File: src/rtl/bram_pkg.sv
// Shared constants and FSM encoding for the block-RAM read/write initiators.
// Both initiators use the same geometry and state names.
package bram_pkg;

  localparam int BRAM_AW    = 10;
  localparam int BRAM_DW    = 24;
  localparam int BRAM_DEPTH = 4;

  typedef enum logic [1:0] {
    IDLE  = 2'd0,
    ISSUE = 2'd1,
    DRAIN = 2'd2
  } bram_state_e;

endpackage

File: src/rtl/bram_rd_fifo.sv
// Small register FIFO that holds words returned by the RAM until the consumer takes them.
// The head is a plain register read, so the stream data is stable while it is not being popped.
module bram_rd_fifo #(
  parameter int  DW    = 24,
  parameter int  DEPTH = 4,
  localparam int PW    = $clog2(DEPTH)
) (
  input  logic          clk_i,
  input  logic          rst_ni,
  input  logic          wr_en_i,
  input  logic [DW-1:0] wr_data_i,
  input  logic          rd_en_i,
  output logic [DW-1:0] rd_data_o,
  output logic [PW:0]   occ_o
);

  logic [DW-1:0] mem_q [DEPTH];
  logic [PW-1:0] wr_ptr_q, rd_ptr_q;
  logic [PW:0]   occ_q;

  always_ff @(posedge clk_i or negedge rst_ni) begin
    if (!rst_ni) begin
      for (int i = 0; i < DEPTH; i++) mem_q[i] <= '0;
      wr_ptr_q <= '0;
      rd_ptr_q <= '0;
      occ_q    <= '0;
    end else begin
      if (wr_en_i) begin
        mem_q[wr_ptr_q] <= wr_data_i;
        wr_ptr_q        <= wr_ptr_q + PW'(1);
      end
      if (rd_en_i) rd_ptr_q <= rd_ptr_q + PW'(1);
      // Push and pop in the same cycle cancel out in the occupancy count.
      case ({wr_en_i, rd_en_i})
        2'b10:   occ_q <= occ_q + (PW+1)'(1);
        2'b01:   occ_q <= occ_q - (PW+1)'(1);
        default: occ_q <= occ_q;
      endcase
    end
  end

  assign rd_data_o = mem_q[rd_ptr_q];
  assign occ_o     = occ_q;

  a_no_overflow: assert property (@(posedge clk_i) disable iff (!rst_ni)
    !(wr_en_i && !rd_en_i && occ_q == (PW+1)'(DEPTH)));
  a_no_underflow: assert property (@(posedge clk_i) disable iff (!rst_ni)
    !(rd_en_i && occ_q == '0));

endmodule

File: src/rtl/bram_stream_reader.sv
// Read-side initiator: turns a (base, count) command into sequential RAM reads and
// a valid/ready output stream, hiding the RAM's registered read latency.
module bram_stream_reader
  import bram_pkg::*;
#(
  parameter int  AW    = BRAM_AW,
  parameter int  DW    = BRAM_DW,
  parameter int  DEPTH = BRAM_DEPTH,
  localparam int PW    = $clog2(DEPTH)
) (
  input  logic          clk,
  input  logic          rst_n,
  input  logic          start,
  input  logic [AW-1:0] base,
  input  logic [AW:0]   count,
  output logic          busy,
  output logic          done,
  output logic          mem_rd_en,
  output logic [AW-1:0] mem_rd_addr,
  input  logic [DW-1:0] mem_rd_data,
  output logic          out_valid,
  output logic [DW-1:0] out_data,
  output logic          out_last,
  input  logic          out_ready,
  output bram_state_e   dbg_state,
  output logic [PW:0]   dbg_occ
);

  localparam logic [AW:0] ONE = (AW+1)'(1);

  bram_state_e   state_q, state_d;
  logic [AW-1:0] addr_q, addr_d;
  logic [AW:0]   issue_left_q, issue_left_d;
  logic [AW:0]   retire_left_q, retire_left_d;
  logic          rd_en_q, rd_en_d;
  logic          rd_pipe_q;
  logic          done_q, done_d;
  logic [PW:0]   occ;
  logic [PW+1:0] used;
  logic          credit_ok;
  logic          handshake;

  // Stream handshake: a word transfers on a rising edge where out_valid and out_ready
  // are both high; out_valid never drops and out_data never changes until that edge.
  assign out_valid = (occ != '0);
  assign handshake = out_valid && out_ready;
  assign out_last  = out_valid && (retire_left_q == ONE);

  // Reads in flight (registered enable plus the RAM's output stage) reserve buffer slots.
  assign used      = {1'b0, occ} + (PW+2)'(rd_en_q) + (PW+2)'(rd_pipe_q);
  assign credit_ok = (used < (PW+2)'(DEPTH));

  always_comb begin
    state_d       = state_q;
    addr_d        = addr_q;
    issue_left_d  = issue_left_q;
    retire_left_d = retire_left_q;
    rd_en_d       = 1'b0;
    done_d        = 1'b0;
    if (handshake) retire_left_d = retire_left_q - ONE;
    case (state_q)
      IDLE: begin
        if (start) begin
          addr_d        = base;
          retire_left_d = count;
          if (count == '0) begin
            done_d = 1'b1;
          end else begin
            rd_en_d      = 1'b1;
            issue_left_d = count - ONE;
            state_d      = (count == ONE) ? DRAIN : ISSUE;
          end
        end
      end
      ISSUE: begin
        if (credit_ok) begin
          rd_en_d      = 1'b1;
          addr_d       = addr_q + AW'(1);
          issue_left_d = issue_left_q - ONE;
          if (issue_left_q == ONE) state_d = DRAIN;
        end
      end
      DRAIN: begin
        if (handshake && retire_left_q == ONE) begin
          state_d = IDLE;
          done_d  = 1'b1;
        end
      end
      default: state_d = IDLE;
    endcase
  end

  always_ff @(posedge clk or negedge rst_n) begin
    if (!rst_n) begin
      state_q       <= IDLE;
      addr_q        <= '0;
      issue_left_q  <= '0;
      retire_left_q <= '0;
      rd_en_q       <= 1'b0;
      rd_pipe_q     <= 1'b0;
      done_q        <= 1'b0;
    end else begin
      state_q       <= state_d;
      addr_q        <= addr_d;
      issue_left_q  <= issue_left_d;
      retire_left_q <= retire_left_d;
      rd_en_q       <= rd_en_d;
      rd_pipe_q     <= rd_en_q;
      done_q        <= done_d;
    end
  end

  bram_rd_fifo #(.DW(DW), .DEPTH(DEPTH)) u_fifo (
    .clk_i     (clk),
    .rst_ni    (rst_n),
    .wr_en_i   (rd_pipe_q),
    .wr_data_i (mem_rd_data),
    .rd_en_i   (handshake),
    .rd_data_o (out_data),
    .occ_o     (occ)
  );

  assign busy        = (state_q != IDLE);
  assign done        = done_q;
  assign mem_rd_en   = rd_en_q;
  assign mem_rd_addr = addr_q;
  assign dbg_state   = state_q;
  assign dbg_occ     = occ;

endmodule

File: config.mk
export PLATFORM = asap7
export DESIGN_NAME = bram_stream_reader
export DESIGN_NICKNAME = d
export VERILOG_FILES = /design/src/rtl/bram_pkg.sv /design/src/rtl/bram_rd_fifo.sv /design/src/rtl/bram_stream_reader.sv
export SDC_FILE = /design/constraint.sdc
export NUM_CORES = 1
export LEC_CHECK = 0
export ABC_AREA = 1
export ABC_CLOCK_PERIOD_IN_PS = 810
export BUFFER_PORTS_ARGS = -buffer_cell BUFx2_ASAP7_75t_R
export CORE_ASPECT_RATIO = 1.5
export CORE_MARGIN = 1
export CORE_UTILIZATION = 60
export CORNER = TC
export CTS_BUF_LIST = BUFx4_ASAP7_75t_R BUFx8_ASAP7_75t_R
export CTS_CLUSTER_SIZE = 25
export DETAILED_ROUTE_END_ITERATION = 12
export PLACE_DENSITY = 0.88
export SYNTH_ARGS = -nofsm -noshare
export SYNTH_HDL_FRONTEND = slang
export SYNTH_SLANG_ARGS = --single-unit
File: constraint.sdc
# times in ps, capacitances in fF
create_clock -name clk -period 810 [get_ports clk]
set_clock_uncertainty 20 [all_clocks]
set_input_delay 81 -clock clk [delete_from_list [all_inputs] [get_ports clk]]
set_output_delay 81 -clock clk [all_outputs]
set_load 1 [all_outputs]
# Word level (Yosys, flattened, before mapping)
# Index checks and enable logic that the tools add are counted.
[totals] out_inout_bits=44 regBits=140 elab_cells=87 input_bits=49
[classes] n_eq_ne=12 bitwise_logic=2 n_reduce_logical=13 n_addsub=10 mux=32 order_cmp=4
[ops] operator="$bwmux W96" count=1
[ops] operator="$mux W24" count=3
[ops] operator="$mux W11" count=6
[ops] operator="$bmux W24 S2" count=1
[ops] operator="$demux W24 S2" count=1
[ops] operator="$eq A11 B1 Y1 const B" count=3
[ops] operator="$sub A11 B1 Y11 const B" count=3
[ops] operator="$pmux W11 S2" count=1
[ops] operator="$mux W10" count=2
[ops] operator="$pmux W10 S2" count=1
[ops] operator="$mux W2" count=6
[ops] operator="$logic_not A11 Y1" count=1
[ops] operator="$add A10 B1 Y10 const B" count=1
[ops] operator="$ne A2 B2 Y1 const B" count=5
[ops] operator="$ge A3 B3 Y1 const B" count=2
[ops] operator="$mux W1" count=6
[ops] operator="$not A2 Y3" count=2
[ops] operator="$pmux W2 S3" count=1
[ops] operator="$pmux W3 S2" count=1
[ops] operator="$reduce_bool A2 Y1" count=3
[ops] operator="$reduce_and A5 Y1" count=1
[ops] operator="$add A2 B1 Y2 const B" count=2
[ops] operator="$add A3 B1 Y4" count=1
[ops] operator="$add A4 B1 Y4" count=1
[ops] operator="12 further kinds" count=18

# Logic depth before layout (Yosys ltp)
# Gate-level depths: netlist of the first run.
[logic_depth] ltp_word=6 depth_mapped=9 depth_no_buf=8

# Modules after synthesis
# From an unflattened synthesis of the first run, not the netlist that was laid out.
[unflattened] hier_cells=913 area_unflattened_um2=125.271
[modules_own_cells] mod="bram_rd_fifo" area_per_inst_um2=81.648 n_inst=1 cells_per_inst=568 seq_area_each_um2=39.045
[modules_own_cells] mod="bram_stream_reader" area_per_inst_um2=43.623 n_inst=1 cells_per_inst=345 seq_area_each_um2=14.026

# Worst setup path after synthesis of the first run
# No wires, ideal clock.
[synth_path] kind="flip-flop to output port" start="reg u_fifo.rd_ptr_q[0]" end="out out_data[10]" t_required_ps=709.0 path_stages_with_launch=7 slack_ps=513.8 t_arrival_ps=195.2 path_cell_list="DFFASRHQNx1 > BUFx2 > INVx1 > BUFx2 > AO21x1 > AO21x1 > NAND2x1"
[synth_via] elab_chain_len=4
[synth_rtl] item="start: declaration" line_no="bram_rd_fifo.sv:18" rtl="logic [PW-1:0] wr_ptr_q, rd_ptr_q;"
[synth_rtl] item="start signal: assignment" line_no="bram_rd_fifo.sv:32" rtl="if (rd_en_i) rd_ptr_q <= rd_ptr_q + PW'(1);"
[synth_rtl] item="$not A2 Y3 (not written as such)" line_no="bram_rd_fifo.sv:42" rtl="assign rd_data_o = mem_q[rd_ptr_q];"
[synth_rtl] item="$bmux W24 S2" line_no="bram_rd_fifo.sv:42"
[synth_rtl] item="$mux W24 (not written as such) (2 in a row)" line_no="bram_rd_fifo.sv:42"
[synth_rtl] item="end: declaration" line_no="bram_stream_reader.sv:22" rtl="output logic [DW-1:0] out_data,"
# Every way passes these cells. The select of a mux whose other input is x is not followed.

# Worst setup path after layout of the first run
[layout_path] start="reg u_fifo.rd_ptr_q[0]" end="out out_data[14]"
# Same word-level chain as after synthesis.

==> impl_metrics.yaml, run 1 <==
run_status:
  status: "finished, final reports clean"
pwr:
  clock_power_share: 0.131
  p_int_mw: 0.754
  peakVddDrop_uv: 5230
  p_sw_mw: 0.494
  power.share.sequential: 0.353
  p_total_mw: 1.25
  leakage_nw: 80.1
  power_density_nw_per_um2: 9450
  power_frac_comb: 0.516
  switching_share: 0.396
yosys:
  synth_flop_cell: "DFFASRHQNx1"
  yosysWarnings: 1
  synth.distinct_cells: 38
  ys_ff_latch: 140
  synth_compound_area_frac: 0.247
  postSynthCellCount: 808
  async_reset_ff_frac: 1.00
  synth-seq-area-share: 0.463
  syn_area_um2: 115
  synth_comb_area_leader: "compound AO/OA/AOI/OAI gates"
  synthSimpleGateAreaFrac: 0.211
  yosys.area_share.adder: 0
  synthXorXnorAreaFrac: 0.0224
  syn_area_per_cell_um2: 0.142
clock_network:
  ctsHoldBuffers: 0
  clk_latency_ps: 78
  cts_tree: "done"
  cts_buffer_depth: 2
  post_cts_resized: 0
  cts_root_buf: "BUFx4"
  clk_pin_slew_worst_paths_ps: 17
  cts_max_level: 4
  numCtsBuffers: 17
  cts_sinks: 140
  postCtsSetupBuffers: 0
layout:
  syn2layout_area_growth_pct: 15.3
  layout-drive-gt1-share: 0.214
  fill_cells: 1008
  multiInputGateArea_um2: 55.1
  diodes: 0
  final_nets: 1069
  fin_cells: 1157
  ff_latch_area_um2: 53.1
timing:
  fmax_mhz: 1720
  final-max-slew-violation-count: 0
  finalSetupViolCount: 0
  finalCriticalPeriod_ps: 580
  slew_headroom: 0.253
  worst_slack_ps: 230
  timing.final.hold_violations: 0
  tightest_slew_ps: 239
  tns_ps: 0
  min_period_over_period: 0.716
  rsz0062_at_grt: "false"
  whs_ps: 7.33
route:
  drt_iter0_markers: 120
  routed-wl-m4_um: 214
  drc: 0
  dr_wl_m3_mm: 1.14
  drtAntennaViolNets: 0
  wl_m2_um: 684
  top_layer_used: "M5"
  avgViaCountPerCell: 6.76
  routed_wl_mm: 2.11
  firstDrtPassIters: 4
  wl_per_cell_um: 1.83
  vias: 7825
setup_path:
  r2r_cells: 6
  worst_setup_path_end_kind: "primary output"
  arrival_ps: 479
  cp_max_fo: 27
  crit_path_start_kind: "flop"
  worstPathRequired_ps: 709
  r2r_slack_ps: 381
  crit_type: "reg -> out"
place:
  io_buffers: 92
  place_inst: 1124
  place_ws_ps: 319
  gp_congestion: 0.540
  hpwlAfterDp_mm: 1.48
floorplanning:
  rows: 62
  ios: 93
  initial_utilization: 0.609
  fp.dieW_um: 13.3
  core-area_um2: 188
  die_h_um: 18.9
  dieArea_um2: 251
global_route:
  grt_start_max_net_pins: 83
  grt.overflow.total: 0
  grt_pass1_vias: 7389
  grt_pass1_wl_mm: 3.48
  grt_use_total: 0.105
hold_path:
  hold_path_depth: 2
  hold_class: "in -> reg"
flow_run:
  cap_violations: 0
-- cells by family after synthesis --
group                  count (synthesis)
AND/OR/NAND/NOR                      258
buffers and inverters                 98
AO/OA/AOI/OAI                        295
flip-flops                           140
other                                  1
XOR/XNOR                              16
-- metal layers --
metal / global-route usage / up-vias
M3: 0.226 / 481
M5: 0.0351 / 0
M6: 0 / 0
M1: - / 2967
M2: 0.220 / 4307
M7: 0 / -
M4: 0.0334 / 70
-- metrics by stage --
step	utilization	area [um2]
6_report	0.703	132
5_1_grt	0.703	132
4_1_cts	0.702	132
3_5_place_dp	0.680	128
3_3_place_gp	0.680	128
2_1_floorplan	-	121
-- power groups by stage --
stage	clock network [mW]	registers [mW]	logic, mW
after floorplan	0	0.425	0.564
after global placement	0	0.443	0.635
after detailed placement	0	0.445	0.643
after CTS	0.166	0.441	0.646
after global routing	0.172	0.447	0.676
final	0.163	0.441	0.644
-- final timing paths --
kind	startpoint	end
setup / recovery	u_fifo.rd_ptr_q[0]$_DFFE_PN0P_	out_data[14]
max in group asynchronous	rst_n	u_fifo.mem_q[26]$_DFFE_PN0P_
min in group asynchronous	rst_n	mem_rd_addr[3]$_DFFE_PN0P_
setup reg to reg	dbg_state[1]$_DFFE_PN0P_	issue_left_q[2]$_DFFE_PN0P_
hold reg to reg	mem_rd_en$_DFF_PN0_	rd_pipe_q$_DFF_PN0_
hold / removal	mem_rd_data[3]	u_fifo.mem_q[75]$_DFFE_PN0P_
-- Yosys cell counts (2+ instances only) --
cell         number  area share
AO21x1          200        0.15
DFFASRHQNx1     140        0.46
NOR2x1          113       0.086
NAND2x1          84       0.064
INVx1            43       0.016
BUFx2            39       0.025
OA21x2           36       0.032
OAI21x1          25       0.025
AOI21x1          21       0.021
AND2x2           17       0.013
AND3x1           13      0.0099
XOR2x2           12       0.017
NOR3x1            9       0.013
INVx2             6      0.0031
OR3x1             6      0.0046
AOI22x1           5      0.0064
NAND3x1           5      0.0070
BUFx6f            4      0.0051
OAI22x1           4      0.0051
XNOR2x2           4      0.0056
AND2x4            2      0.0025
INVx3             2      0.0013
NAND2x2           2      0.0025
NOR2x2            2      0.0025
-- state kept, by name, indices dropped and copies added, names as in the netlist --
register and cells:
done 1, mem_rd_en 1, retire_left_q 11, u_fifo.occ_o 3, u_fifo.mem_q 96, mem_rd_addr 10
dbg_state 2, u_fifo.rd_ptr_q 2, issue_left_q 11, u_fifo.wr_ptr_q 2, rd_pipe_q 1
-- cell usage in the layout, fill, tap and decap left out, drive strengths merged, types with 4 or more instances in the layout --
master / count
AO21: 200
INV: 64
XNOR2: 4
NAND2: 86
OAI21: 25
OA21: 36
OR3: 6
DFFASRHQN: 140
AOI21: 21
AND3: 14
NAND3: 6
BUF: 120
XOR2: 12
TIEHI: 140
OAI22: 4
AOI22: 5
NOR3: 9
AND2: 19
NOR2: 115
-- worst max-delay path: stages (launching register included) --
cell,delay (ps)
DFFASRHQNx1,149
INVx1,133
AO21x1,47
AO21x1,25
NAND2x1,14
BUFx2,20
-- final cells by class --
cell class / instances / share of cell area
Sequential cell: 140 / 0.402
Multi-Input combinational cell: 569 / 0.417
Tap cell: 124 / 0.0274
Clock buffer: 21 / 0.0262
Clock inverter: 11 / 0.00629
Timing Repair Buffer: 99 / 0.0555
Tie cell: 140 / 0.0463
Inverter: 53 / 0.0195
Power figures use the tool's default switching activity.
==> run 2: changes to the inputs <==
Settings changed: ABC_CLOCK_PERIOD_IN_PS 810 to 590.
Clock period 810 ps to 590 ps, I/O delays scaled along.
==> impl_metrics.yaml, run 2 (synthesis gave the netlist of run 1 again) <==
layout:
  fin_cells: 1220
  diodes: 0
  layout_commonest_cell: "AO21x1"
  final_nets: 1132
  largest_reg_flops: 96
  final_cell_mix: "200 x AO21x1, 153 x BUFx2, 140 x DFFASRHQNx1, 140 x TIEHIx1, 113 x NOR2x1"
  syn2layout_area_growth_pct: 19.3
  largest_register: "u_fifo.mem_q"
  top_regs: "u_fifo.mem_q (96), issue_left_q (11), retire_left_q (11)"
  layout-drive-gt1-share: 0.259
run_status:
  status: "finished, final reports clean"
setup_path:
  cp_max_fo: 33
  worstPathRequired_ps: 511
  worst_setup_path_end_kind: "primary output"
  crit_path_start_kind: "flop"
  crit_type: "reg -> out"
  arrival_ps: 357
pwr:
  leakage_nw: 84.4
  power_density_nw_per_um2: 12600
  peakVddDrop_uv: 7770
floorplanning:
  dieArea_um2: 251
  core-area_um2: 188
  rows: 62
  ios: 93
  fp.dieW_um: 13.3
  die_h_um: 18.9
  initial_utilization: 0.609
global_route:
  grt_use_total: 0.106
  grt_pass1_vias: 7440
  grt_start_max_net_pins: 72
  grt_pass1_wl_mm: 3.53
  grt.overflow.total: 0
clock_network:
  cts_tree: "done"
  postCtsSetupBuffers: 0
  clk_latency_ps: 79
  ctsHoldBuffers: 39
  cts_max_level: 4
  numCtsBuffers: 17
  cts_buffer_depth: 2
  cts_sinks: 140
  clk_pin_slew_worst_paths_ps: 16
  post_cts_resized: 0
  cts_root_buf: "BUFx4"
timing:
  rsz0062_at_grt: "false"
  timing.final.hold_violations: 0
  tightest_slew_ps: 234
  finalSetupViolCount: 0
  final-max-slew-violation-count: 0
  whs_ps: 3.98
  min_period_over_period: 0.739
  tns_ps: 0
  fmax_mhz: 2290
  slew_headroom: 0.270
  finalCriticalPeriod_ps: 436
route:
  drt_iter0_markers: 163
  drc: 0
  avgViaCountPerCell: 6.59
  vias: 8042
  wl_per_cell_um: 1.79
  firstDrtPassIters: 4
  drtAntennaViolNets: 0
  routed_wl_mm: 2.19
place:
  gp_congestion: 0.542
  hpwlAfterDp_mm: 1.44
  place_inst: 1126
  io_buffers: 92
hold_path:
  hold_class: "in -> reg"
flow_run:
  cap_violations: 0
## run 2: cell types whose count changed in the layout (fill, tap and decap cells not counted), sizes merged
cell / previous run / this run
BUF: 120 / 182
INV: 64 / 65
## run 2: critical path, cell delays in order, from the launching register on
cell	delay, ps
DFFASRHQNx1	60
INVx1	51
BUFx3	62
AO21x1	37
AO21x1	24
NAND2x1	13
BUFx2	20
## run 2: per-stage QoR
stage / util / cell area (um2) / power [mW] / setup WS (ps)
after floorplan: - / 121 / 1.36 / 300
after global placement: 0.681 / 128 / 1.48 / 209
after detailed placement: 0.681 / 128 / 1.49 / 205
after CTS: 0.718 / 135 / 1.72 / 155
after global routing: 0.727 / 137 / 1.78 / 138
final: 0.727 / 137 / 1.72 / 154
## run 2: report_power, final
| part | internal [mW] | switching, mW |
|---|---|---|
| clock | 0.115 | 0.105 |
| combinational | 0.441 | 0.462 |
| sequential | 0.478 | 0.116 |
| total | 1.03 | 0.683 |
## run 2: final timing paths
check / from / end / slack (ps) / cells past startpoint
worst max-delay path: u_fifo.rd_ptr_q[1]$_DFFE_PN0P_ / out_data[22] / 154 / 6
worst min-delay path: mem_rd_data[9] / u_fifo.mem_q[33]$_DFFE_PN0P_ / 4 / 3
worst max register to register: dbg_state[1]$_DFFE_PN0P_ / issue_left_q[1]$_DFFE_PN0P_ / 197 / 5
worst min register to register: mem_rd_en$_DFF_PN0_ / rd_pipe_q$_DFF_PN0_ / 37 / 1
max in group asynchronous: rst_n / u_fifo.mem_q[5]$_DFFE_PN0P_ / 366 / 4
min in group asynchronous: rst_n / mem_rd_addr[4]$_DFFE_PN0P_ / 8 / 3
## run 2: cell type report
| cell class | count | area (um2) |
|---|---|---|
| sequential | 140 | 53.1 |
| fill | 945 | 51.3 |
| inverter | 53 | 2.58 |
| tap | 124 | 3.62 |
| timing repair buffer | 162 | 12.0 |
| clock buffer | 20 | 3.35 |
| tie | 140 | 6.12 |
| multi-input combinational | 569 | 55.1 |
| clock inverter | 12 | 0.860 |
## run 2: metal layers
| metal | part of all wire | routed length, um | GRT usage | vias to the layer above |
|---|---|---|---|---|
| M4 | 0.098 | 214 | 0.0326 | 64 |
| M1 | - | - | - | 3093 |
| M7 | 0 | 0 | 0 | - |
| M5 | 0.034 | 75 | 0.0340 | 0 |
| M2 | 0.32 | 703 | 0.223 | 4384 |
| M6 | 0 | 0 | 0 | 0 |
| M3 | 0.55 | 1190 | 0.231 | 501 |
==> run 3: changes to the inputs <==
Settings changed: ABC_CLOCK_PERIOD_IN_PS 590 to 360, CORE_UTILIZATION 60 to 55, PLACE_DENSITY 0.88 to 0.85.
Clock period 590 ps to 360 ps, I/O delays scaled along.
==> impl_metrics.yaml, run 3 (synthesis gave the netlist of run 1 again) <==
run_status:
  status: "finished, final reports clean"
floorplanning:
  rows: 65
  dieArea_um2: 271
  fp.dieW_um: 13.8
  die_h_um: 19.7
  ios: 93
  initial_utilization: 0.557
  core-area_um2: 206
setup_path:
  cp_max_fo: 48
  arrival_ps: 289
  worstPathRequired_ps: 304
  r2r_slack_ps: 30
  r2r_cells: 7
  crit_path_start_kind: "flop"
  worst_setup_path_end_kind: "primary output"
  crit_type: "reg -> out"
layout:
  layout_commonest_cell: "BUFx2"
  final_cell_mix: "242 x BUFx2, 200 x AO21x1, 140 x DFFASRHQNx1, 140 x TIEHIx1, 113 x NOR2x1"
  layout-drive-gt1-share: 0.323
  syn2layout_area_growth_pct: 26.6
  top_regs: "u_fifo.mem_q (96), issue_left_q (11), retire_left_q (11)"
  diodes: 0
  largest_register: "u_fifo.mem_q"
  fin_util: 0.705
  final_nets: 1235
  largest_reg_flops: 96
timing:
  fmax_mhz: 2900
  tns_ps: 0
  tightest_slew_ps: 240
  finalSetupViolCount: 0
  timing.final.hold_violations: 0
  finalCriticalPeriod_ps: 345
  slew_headroom: 0.251
  rsz0062_at_grt: "false"
  final-max-slew-violation-count: 0
  whs_ps: 4.37
  min_period_over_period: 0.959
global_route:
  grt_use_total: 0.108
  grt_pass1_vias: 8224
  grt_start_max_net_pins: 50
  grt.overflow.total: 0
  grt_pass1_wl_mm: 3.86
pwr:
  peakVddDrop_uv: 5500
  power_density_nw_per_um2: 20200
  leakage_nw: 93.5
route:
  drc: 0
  routed_wl_mm: 2.32
  vias: 8458
  drtAntennaViolNets: 0
  wl_per_cell_um: 1.74
  firstDrtPassIters: 3
  drt_iter0_markers: 121
  avgViaCountPerCell: 6.36
place:
  hpwlAfterDp_mm: 1.52
  io_buffers: 92
  gp_congestion: 0.532
clock_network:
  postCtsSetupBuffers: 0
  cts_buffer_depth: 2
  cts_root_buf: "BUFx4"
  clk_latency_ps: 78
  numCtsBuffers: 17
  cts_sinks: 140
  clk_pin_slew_worst_paths_ps: 17
  cts_max_level: 4
  cts_tree: "done"
hold_path:
  hold_class: "in -> reg"
  hold_path_depth: 6
flow_run:
  cap_violations: 0
==> run 3: changes by cell type in the layout (fill, tap and decap cells not counted), sizes merged <==
cell  before  now
INV       65   64
BUF      182  286
==> run 3: path summary, 6_finish.rpt <==
path	start	endpoint
max in group asynchronous	rst_n	retire_left_q[1]$_DFF_PN0_
hold / removal	base[5]	mem_rd_addr[5]$_DFFE_PN0P_
hold reg to reg	mem_rd_en$_DFF_PN0_	rd_pipe_q$_DFF_PN0_
min in group asynchronous	rst_n	u_fifo.mem_q[41]$_DFFE_PN0P_
setup reg to reg	dbg_state[1]$_DFFE_PN0P_	mem_rd_addr[7]$_DFFE_PN0P_
setup / recovery	u_fifo.rd_ptr_q[1]$_DFFE_PN0P_	out_data[0]
==> run 3: power by group <==
| part | total (mW) | internal, mW | switching, mW |
|---|---|---|---|
| clock | 0.373 | 0.198 | 0.175 |
| combinational | 1.58 | 0.793 | 0.783 |
| sequential | 0.975 | 0.784 | 0.191 |
==> run 3: area by class of cell <==
| cell class | count | area, um2 |
|---|---|---|
| clock buffer | 21 | 3.53 |
| fill | 989 | 60.6 |
| timing repair buffer | 265 | 20.0 |
| clock inverter | 11 | 0.816 |
| sequential | 140 | 53.1 |
| multi-input combinational | 569 | 55.1 |
| tie | 140 | 6.12 |
| tap | 130 | 3.79 |
| inverter | 53 | 2.58 |
==> run 3: through the flow <==
| step | power [mW] | instances | setup slack [ps] | cell area, um2 |
|---|---|---|---|---|
| after floorplan | 2.23 | 947 | 69.9 | 121 |
| after global placement | 2.45 | 1146 | 41.1 | 130 |
| after detailed placement | 2.47 | 1146 | 34.5 | 130 |
| after CTS | 2.92 | 1329 | 1.87 | 145 |
| after global routing | 3.03 | 1329 | 1.86 | 145 |
| final | 2.92 | 1329 | 14.8 | 145 |
==> run 3: per-layer routing <==
| layer | GRT usage | vias to the layer above | wire (um) |
|---|---|---|---|
| M1 | - | 3299 | - |
| M2 | 0.220 | 4588 | 753 |
| M3 | 0.250 | 513 | 1300 |
| M4 | 0.0280 | 58 | 206 |
| M5 | 0.0242 | 0 | 53 |
| M6 | 0 | 0 | 0 |
| M7 | 0 | - | 0 |
==> run 3: worst max-delay path, cell delays in order, from the launching register on <==
cell	delay (ps)
DFFASRHQNx1	61
BUFx5	53
AO21x1	34
AO21x1	23
NAND2x1	14
BUFx2	20
==> run 3: what timing repair did <==
item                                    CTS  global route
hold endpoints to repair                175             0
pin swaps                                 0             0
gates resized for setup                   1             2
hold buffers                            151             0
endpoints found under the setup margin    1            24
gates cloned                              0             0
